===== src/rtl/multicycle_control_unit_if.sv =====
// Handshake and control bundle between the multicycle control unit and its datapath/driver.
interface multicycle_control_unit_if #(
  parameter int ALU_OP_W = 4
);
  logic                instr_valid;
  logic [31:0]         instr;
  logic                instr_ready;
  logic                mem_ready;
  logic                branch_taken;
  logic                reg_write;
  logic [ALU_OP_W-1:0] alu_op;
  logic                alu_src_imm;
  logic                mem_read;
  logic                mem_write;
  logic                pc_write;
  logic                pc_src;
  logic                illegal;
  logic                mem_err;
  logic [2:0]          state;

  modport master (
    output instr_valid, instr, mem_ready, branch_taken,
    input  instr_ready, reg_write, alu_op, alu_src_imm, mem_read, mem_write,
           pc_write, pc_src, illegal, mem_err, state
  );

  modport slave (
    input  instr_valid, instr, mem_ready, branch_taken,
    output instr_ready, reg_write, alu_op, alu_src_imm, mem_read, mem_write,
           pc_write, pc_src, illegal, mem_err, state
  );
endinterface


===== src/rtl/multicycle_control_unit.sv =====
// Multicycle RISC-V subset control FSM: IDLE -> DECODE -> EXECUTE -> [MEM] -> [WB] -> IDLE.
// Outputs are registered and set on the transition into the cycle they belong to;
// only pc_src in a branch EXECUTE cycle passes branch_taken straight through.
// Pulses that depend on mem_ready (store pc_write, mem_err) land in the first IDLE cycle.
module multicycle_control_unit #(
  parameter int ALU_OP_W    = 4,
  parameter int MEM_TIMEOUT = 16,
  parameter int ENABLE_JAL  = 1
) (
  input  logic clk,
  input  logic rst,
  multicycle_control_unit_if.slave bus
);
  localparam int CNT_W = $clog2(MEM_TIMEOUT + 1);

  localparam logic [6:0] OP_R   = 7'b0110011;
  localparam logic [6:0] OP_I   = 7'b0010011;
  localparam logic [6:0] OP_LD  = 7'b0000011;
  localparam logic [6:0] OP_ST  = 7'b0100011;
  localparam logic [6:0] OP_BR  = 7'b1100011;
  localparam logic [6:0] OP_JAL = 7'b1101111;

  localparam logic [3:0] A_ADD = 4'd0, A_SUB = 4'd1, A_AND = 4'd2, A_OR   = 4'd3, A_XOR = 4'd4;
  localparam logic [3:0] A_SLL = 4'd5, A_SRL = 4'd6, A_SRA = 4'd7, A_SLT  = 4'd8, A_SLTU = 4'd9;

  typedef enum logic [2:0] {
    S_IDLE    = 3'd0,
    S_DECODE  = 3'd1,
    S_EXECUTE = 3'd2,
    S_MEM     = 3'd3,
    S_WB      = 3'd4
  } state_t;

  state_t           st;
  logic [31:0]      ir;
  logic [CNT_W-1:0] wait_cnt;
  logic             instr_ready_q, reg_write_q, alu_src_q, mem_read_q, mem_write_q;
  logic             pc_write_q, pc_src_q, br_q, illegal_q, mem_err_q;
  logic [3:0]       alu_op_q;

  function automatic logic is_legal(input logic [6:0] op);
    case (op)
      OP_R, OP_I, OP_LD, OP_ST, OP_BR: return 1'b1;
      OP_JAL:                          return (ENABLE_JAL != 0);
      default:                         return 1'b0;
    endcase
  endfunction

  // Illegal opcodes fall into the default arm and decode to ADD (0).
  function automatic logic [3:0] alu_dec(input logic [31:0] i);
    logic [3:0] base;
    base = A_ADD;
    case (i[14:12])
      3'b000: base = (i[6:0] == OP_R && i[30]) ? A_SUB : A_ADD;
      3'b001: base = A_SLL;
      3'b010: base = A_SLT;
      3'b011: base = A_SLTU;
      3'b100: base = A_XOR;
      3'b101: base = i[30] ? A_SRA : A_SRL;
      3'b110: base = A_OR;
      default: base = A_AND;
    endcase
    case (i[6:0])
      OP_R, OP_I: return base;
      OP_BR:      return A_SUB;
      default:    return A_ADD;
    endcase
  endfunction

  function automatic logic src_dec(input logic [6:0] op);
    return is_legal(op) && (op != OP_R) && (op != OP_BR);
  endfunction

  // State, captured instruction, wait counter and all registered outputs.
  always_ff @(posedge clk) begin
    if (rst) begin
      st            <= S_IDLE;
      ir            <= '0;
      wait_cnt      <= '0;
      instr_ready_q <= 1'b1;
      reg_write_q   <= 1'b0;
      alu_op_q      <= '0;
      alu_src_q     <= 1'b0;
      mem_read_q    <= 1'b0;
      mem_write_q   <= 1'b0;
      pc_write_q    <= 1'b0;
      pc_src_q      <= 1'b0;
      br_q          <= 1'b0;
      illegal_q     <= 1'b0;
      mem_err_q     <= 1'b0;
    end else begin
      illegal_q   <= 1'b0;
      mem_err_q   <= 1'b0;
      pc_write_q  <= 1'b0;
      reg_write_q <= 1'b0;
      pc_src_q    <= 1'b0;
      br_q        <= 1'b0;
      case (st)
        S_IDLE: begin
          if (bus.instr_valid && instr_ready_q) begin
            ir            <= bus.instr;
            st            <= S_DECODE;
            instr_ready_q <= 1'b0;
            alu_op_q      <= alu_dec(bus.instr);
            alu_src_q     <= src_dec(bus.instr[6:0]);
            illegal_q     <= !is_legal(bus.instr[6:0]);
          end
        end
        S_DECODE: begin
          if (!is_legal(ir[6:0])) begin
            st            <= S_IDLE;
            instr_ready_q <= 1'b1;
            alu_op_q      <= '0;
            alu_src_q     <= 1'b0;
          end else begin
            st <= S_EXECUTE;
            if (ir[6:0] == OP_BR) begin
              pc_write_q <= 1'b1;
              br_q       <= 1'b1;
            end
          end
        end
        S_EXECUTE: begin
          case (ir[6:0])
            OP_BR: begin
              st            <= S_IDLE;
              instr_ready_q <= 1'b1;
              alu_op_q      <= '0;
              alu_src_q     <= 1'b0;
            end
            OP_LD, OP_ST: begin
              st          <= S_MEM;
              wait_cnt    <= '0;
              mem_read_q  <= (ir[6:0] == OP_LD);
              mem_write_q <= (ir[6:0] == OP_ST);
            end
            default: begin
              st          <= S_WB;
              reg_write_q <= 1'b1;
              pc_write_q  <= 1'b1;
              pc_src_q    <= (ir[6:0] == OP_JAL);
            end
          endcase
        end
        S_MEM: begin
          if (bus.mem_ready) begin
            mem_read_q  <= 1'b0;
            mem_write_q <= 1'b0;
            pc_write_q  <= 1'b1;
            if (ir[6:0] == OP_LD) begin
              st          <= S_WB;
              reg_write_q <= 1'b1;
            end else begin
              st            <= S_IDLE;
              instr_ready_q <= 1'b1;
              alu_op_q      <= '0;
              alu_src_q     <= 1'b0;
            end
          end else if (wait_cnt == CNT_W'(MEM_TIMEOUT - 1)) begin
            mem_read_q    <= 1'b0;
            mem_write_q   <= 1'b0;
            mem_err_q     <= 1'b1;
            st            <= S_IDLE;
            instr_ready_q <= 1'b1;
            alu_op_q      <= '0;
            alu_src_q     <= 1'b0;
          end else begin
            wait_cnt <= wait_cnt + CNT_W'(1);
          end
        end
        default: begin
          // WB completes here; unused encodings also land back in IDLE.
          st            <= S_IDLE;
          instr_ready_q <= 1'b1;
          alu_op_q      <= '0;
          alu_src_q     <= 1'b0;
          mem_read_q    <= 1'b0;
          mem_write_q   <= 1'b0;
        end
      endcase
    end
  end

  logic unused_ir;
  assign unused_ir = ^{ir[31], ir[29:15], ir[11:7]};

  assign bus.instr_ready = instr_ready_q;
  assign bus.reg_write   = reg_write_q;
  assign bus.alu_op      = ALU_OP_W'(alu_op_q);
  assign bus.alu_src_imm = alu_src_q;
  assign bus.mem_read    = mem_read_q;
  assign bus.mem_write   = mem_write_q;
  assign bus.pc_write    = pc_write_q;
  assign bus.pc_src      = br_q ? bus.branch_taken : pc_src_q;
  assign bus.illegal     = illegal_q;
  assign bus.mem_err     = mem_err_q;
  assign bus.state       = st;
endmodule


===== src/flat_wrapper.sv =====
// flat-port wrapper written by rule: the top's interface ports become plain ports
module multicycle_control_unit_flat 
#(
  parameter int ALU_OP_W    = 4,
  parameter int MEM_TIMEOUT = 16,
  parameter int ENABLE_JAL  = 1
)
  (clk, rst, bus_instr_valid, bus_instr, bus_mem_ready, bus_branch_taken, bus_instr_ready, bus_reg_write, bus_alu_op, bus_alu_src_imm, bus_mem_read, bus_mem_write, bus_pc_write, bus_pc_src, bus_illegal, bus_mem_err, bus_state);
  multicycle_control_unit_if #(.ALU_OP_W(ALU_OP_W)) bus_i ();
  input  logic clk;
  input  logic rst;
  input wire logic [$bits(bus_i.instr_valid)-1:0] bus_instr_valid;
  input wire logic [$bits(bus_i.instr)-1:0] bus_instr;
  input wire logic [$bits(bus_i.mem_ready)-1:0] bus_mem_ready;
  input wire logic [$bits(bus_i.branch_taken)-1:0] bus_branch_taken;
  output wire logic [$bits(bus_i.instr_ready)-1:0] bus_instr_ready;
  output wire logic [$bits(bus_i.reg_write)-1:0] bus_reg_write;
  output wire logic [$bits(bus_i.alu_op)-1:0] bus_alu_op;
  output wire logic [$bits(bus_i.alu_src_imm)-1:0] bus_alu_src_imm;
  output wire logic [$bits(bus_i.mem_read)-1:0] bus_mem_read;
  output wire logic [$bits(bus_i.mem_write)-1:0] bus_mem_write;
  output wire logic [$bits(bus_i.pc_write)-1:0] bus_pc_write;
  output wire logic [$bits(bus_i.pc_src)-1:0] bus_pc_src;
  output wire logic [$bits(bus_i.illegal)-1:0] bus_illegal;
  output wire logic [$bits(bus_i.mem_err)-1:0] bus_mem_err;
  output wire logic [$bits(bus_i.state)-1:0] bus_state;
  assign bus_i.instr_valid = bus_instr_valid;
  assign bus_i.instr = bus_instr;
  assign bus_i.mem_ready = bus_mem_ready;
  assign bus_i.branch_taken = bus_branch_taken;
  assign bus_instr_ready = bus_i.instr_ready;
  assign bus_reg_write = bus_i.reg_write;
  assign bus_alu_op = bus_i.alu_op;
  assign bus_alu_src_imm = bus_i.alu_src_imm;
  assign bus_mem_read = bus_i.mem_read;
  assign bus_mem_write = bus_i.mem_write;
  assign bus_pc_write = bus_i.pc_write;
  assign bus_pc_src = bus_i.pc_src;
  assign bus_illegal = bus_i.illegal;
  assign bus_mem_err = bus_i.mem_err;
  assign bus_state = bus_i.state;
  multicycle_control_unit #(.ALU_OP_W(ALU_OP_W), .MEM_TIMEOUT(MEM_TIMEOUT), .ENABLE_JAL(ENABLE_JAL)) u_core (.clk(clk), .rst(rst), .bus(bus_i));
endmodule

===== config.mk =====
export PLATFORM = asap7
export DESIGN_NAME = multicycle_control_unit_flat
export DESIGN_NICKNAME = d
export VERILOG_FILES = /design/src/rtl/multicycle_control_unit_if.sv /design/src/rtl/multicycle_control_unit.sv /design/src/flat_wrapper.sv
export SDC_FILE = /design/constraint.sdc
export NUM_CORES = 1
export LEC_CHECK = 0
export ABC_AREA = 1
export BUFFER_PORTS_ARGS = -buffer_cell BUFx3_ASAP7_75t_R
export CAP_MARGIN = 0
export CORE_ASPECT_RATIO = 0.8
export CORE_UTILIZATION = 43
export CORNER = BC
export CTS_CLUSTER_DIAMETER = 10
export DETAILED_ROUTE_END_ITERATION = 10
export PLACE_DENSITY = 0.68
export SKIP_CTS_REPAIR_TIMING = 1
export SYNTH_ARGS = -nofsm -noshare
export SYNTH_HDL_FRONTEND = slang
export SYNTH_SLANG_ARGS = --single-unit

===== constraint.sdc =====
# times in ps, capacitances in fF
create_clock -name clk -period 475 [get_ports clk]
set_input_delay 23.75 -clock clk [delete_from_list [all_inputs] [get_ports clk]]
set_output_delay 23.75 -clock clk [all_outputs]
set_load 1 [all_outputs]

==> impl_results.md <==
- Max_slew headroom: 0.668
- DPL Wire Length: 351 µm
- Crit-path max FO: 17
- Post-synth top area share: 0.318
- Number of nets at the end of the flow: 295
- Gate Count Post-Synth: 225
- Port Buffers: 31
- Total global-route track usage: 0.0593
- Clock Skew: 2.43 ps
- Max Slew Vio Count: 0
- Num rows: 25
- Internal power: 0.000147 W
- Vias: 1,780
- H-tree levels: 2
- Max clock buf depth: 2
- Detail Route Antenna Nets: 0
- Final setup vio count: 0
- TritonCTS Buffers: 5
- Die Y: 9.04 µm
- Grt total ovfl: 0
- RSZ-0062 raised after global routing: false
- DRC violations left: 0
- Count of cell types in the netlist: 27
- Clock Sinks: 29
- GPL Wtd Cong: 0.526
- Sequential power share: 0.477
- Pleak: 19.1 nW
- Most frequent cells in the layout: INVx1 (39), BUFx3 (31), DFFHQNx1 (29)
- P&R area growth vs syn: 16.4%
- Layout cell share with drive strength beyond 1: 0.305
- Clock Latency Late Sink: 36 ps
- PwrDens: 7190 nW/µm²
- Core area: 59.0 µm²
- Clk pwr share: 0.240
- Setup TNS: 0 ps
- Final Cycle Share: 0.420
- Sw frac: 0.338
- Die W: 10.8 µm
- TritonCTS clock tree: done
- Design area: 31.0 µm²
- Comb pwr share: 0.284
- DP Area: 30.4 µm²
- Final hold vios: 0
- Post-route insts no fill: 309
- FF+latch count, synth: 29
- Yosys warnings: 1
- Final wirelength: 425 µm
- Status: finished clean
- Min-delay worst type: in -> reg
- Post-synthesis instance area: 26.6 µm²
- Clock Tree Root: BUFx2
- Crit path DAT: 235 ps
- Fin crit period: 200 ps
- Pin count of the biggest net entering global routing: 18
- Synth area leaders: DFFHQNx1 (32%), NAND2x1 (8.5%), AOI21x1 (7.0%)
- Inst Count DP: 301
- Critical Path RT: 511 ps
- Max Fclk: 5.01 GHz
- Worst-path clk slew: 20 ps
- R2r setup slk: 275 ps
- Number of global-route vias before repair: 1,688
- Synthesized area per cell: 0.118 µm²
- Max_cap viols: 0
- # fillers: 329
- Crit Path Class: reg -> reg
- Synth area leader: DFFHQNx1
- Inserted Diodes: 0
- Global-route wire length before repair: 719 µm
- Measured slew at the worst slew-check pin: 106 ps
- Worst VDD drop: 1330 µV
- Initial Util: 0.451
- Drt first pass iters: 2
- Net Count, Synth: 262
- Number of I/O pins: 53
- Net load switching power: 0.0000752 W
- Setup crit end kind: flip-flop
- 1st-iter DRT viols: 33
- Startpoint types: flip-flop
- Die area: 97.6 µm²
- Commonest non-fill, non-tap cell in the layout: INVx1
- Register area share after synthesis: 0.318
- Routed vias/inst: 5.76
- WL per Instance: 1.38 µm
worst paths after layout:
check                        from                   end  cells after the start
max reg2reg   u_core.bus.state[1]          u_core.ir[3]                      5
min reg2reg  u_core.bus.alu_op[2]  u_core.bus.alu_op[2]                      3
min                           rst   u_core.bus.mem_read                      2
max           u_core.bus.state[1]          u_core.ir[3]                      5
state kept, by name (all words and copies together), names as in the netlist:
name and cells:
u_core.ir 7, u_core.wait_cnt 5, u_core.bus.alu_op 4, u_core.bus.state 3, u_core.br_q 1, u_core.bus.alu_src_imm 1, u_core.bus.illegal 1, u_core.bus.instr_ready 1
u_core.bus.mem_err 1, u_core.bus.mem_read 1, u_core.bus.mem_write 1, u_core.bus.pc_write 1, u_core.bus.reg_write 1, u_core.pc_src_q 1
synth_stat cells:
| library cell | instances |
|---|---|
| INVx3 | 1 |
| XOR2x2 | 1 |
| INVx4 | 2 |
| BUFx3 | 2 |
| OAI21x1 | 13 |
| INVx2 | 3 |
| NOR2x1 | 19 |
| AND3x1 | 9 |
| OA21x2 | 9 |
| AND4x1 | 2 |
| OAI22x1 | 1 |
| AND2x2 | 9 |
| NAND2x1 | 26 |
| NAND3x1 | 9 |
| NOR3x1 | 3 |
| DFFHQNx1 | 29 |
| AOI211x1 | 1 |
| AO21x1 | 10 |
| INVx1 | 39 |
| XNOR2x2 | 1 |
| OR3x1 | 1 |
| OR4x1 | 2 |
| AOI21x1 | 16 |
| NOR2x2 | 5 |
| BUFx2 | 3 |
| OA211x2 | 5 |
| NAND2x2 | 4 |
cell type report:
type                            count  area, µm²  share of cell area
Sequential cell                    29       8.46               0.273
Tap cell                           50       1.46              0.0471
Clock buffer                        8      0.583              0.0188
Inverter                           45       2.13              0.0687
Multi-Input combinational cell    146       15.6               0.505
Timing Repair Buffer               31       2.71              0.0875
metal layers:
layer,global-route usage,wire length (µm),up-vias
M7,0,0,-
M4,0.0269,37,14
M1,-,-,782
M2,0.138,197,918
M5,0.0198,13,0
M3,0.106,177,66
M6,0,0,0
power groups by stage:
stage	Clock (W)	Combinational, W	Sequential, W
2_1_floorplan	0	0.0000527	0.000109
3_3_place_gp	0	0.0000634	0.000110
3_5_place_dp	0	0.0000636	0.000110
4_1_cts	0.0000541	0.0000637	0.000106
5_1_grt	0.0000566	0.0000663	0.000107
6_report	0.0000533	0.0000632	0.000106
worst max-delay path: stages (launching register included):
cell,delay [ps]
DFFHQNx1,54
AND3x1,30
AND3x1,62
NOR2x1,16
AO21x1,18
AND2x2,15
per-stage QoR:
| stage | setup WS, ps | hold WS, ps | util | total power (W) |
|---|---|---|---|---|
| CTS | 274 | 3.59 | 0.525 | 0.000224 |
| detailed placement | 273 | 44.0 | 0.515 | 0.000173 |
| global route | 269 | 3.56 | 0.525 | 0.000229 |
| global placement | 272 | 43.6 | 0.515 | 0.000173 |
| floorplan | 296 | 36.3 | - | 0.000162 |
| finish | 275 | 3.57 | 0.525 | 0.000223 |
kinds of logic (layout without fill, tap and decap cells):
| logic type | Yosys count | count (layout) | synth area share |
|---|---|---|---|
| AOI/OAI and AO/OA | 55 | 55 | 0.228 |
| xor gates and xnor gates | 2 | 2 | 0.0120 |
| DFF | 29 | 29 | 0.318 |
| and+or+nand+nor | 89 | 89 | 0.347 |
| buffers and inverters | 50 | 84 | 0.0947 |
(Power assumes the default switching activity.)
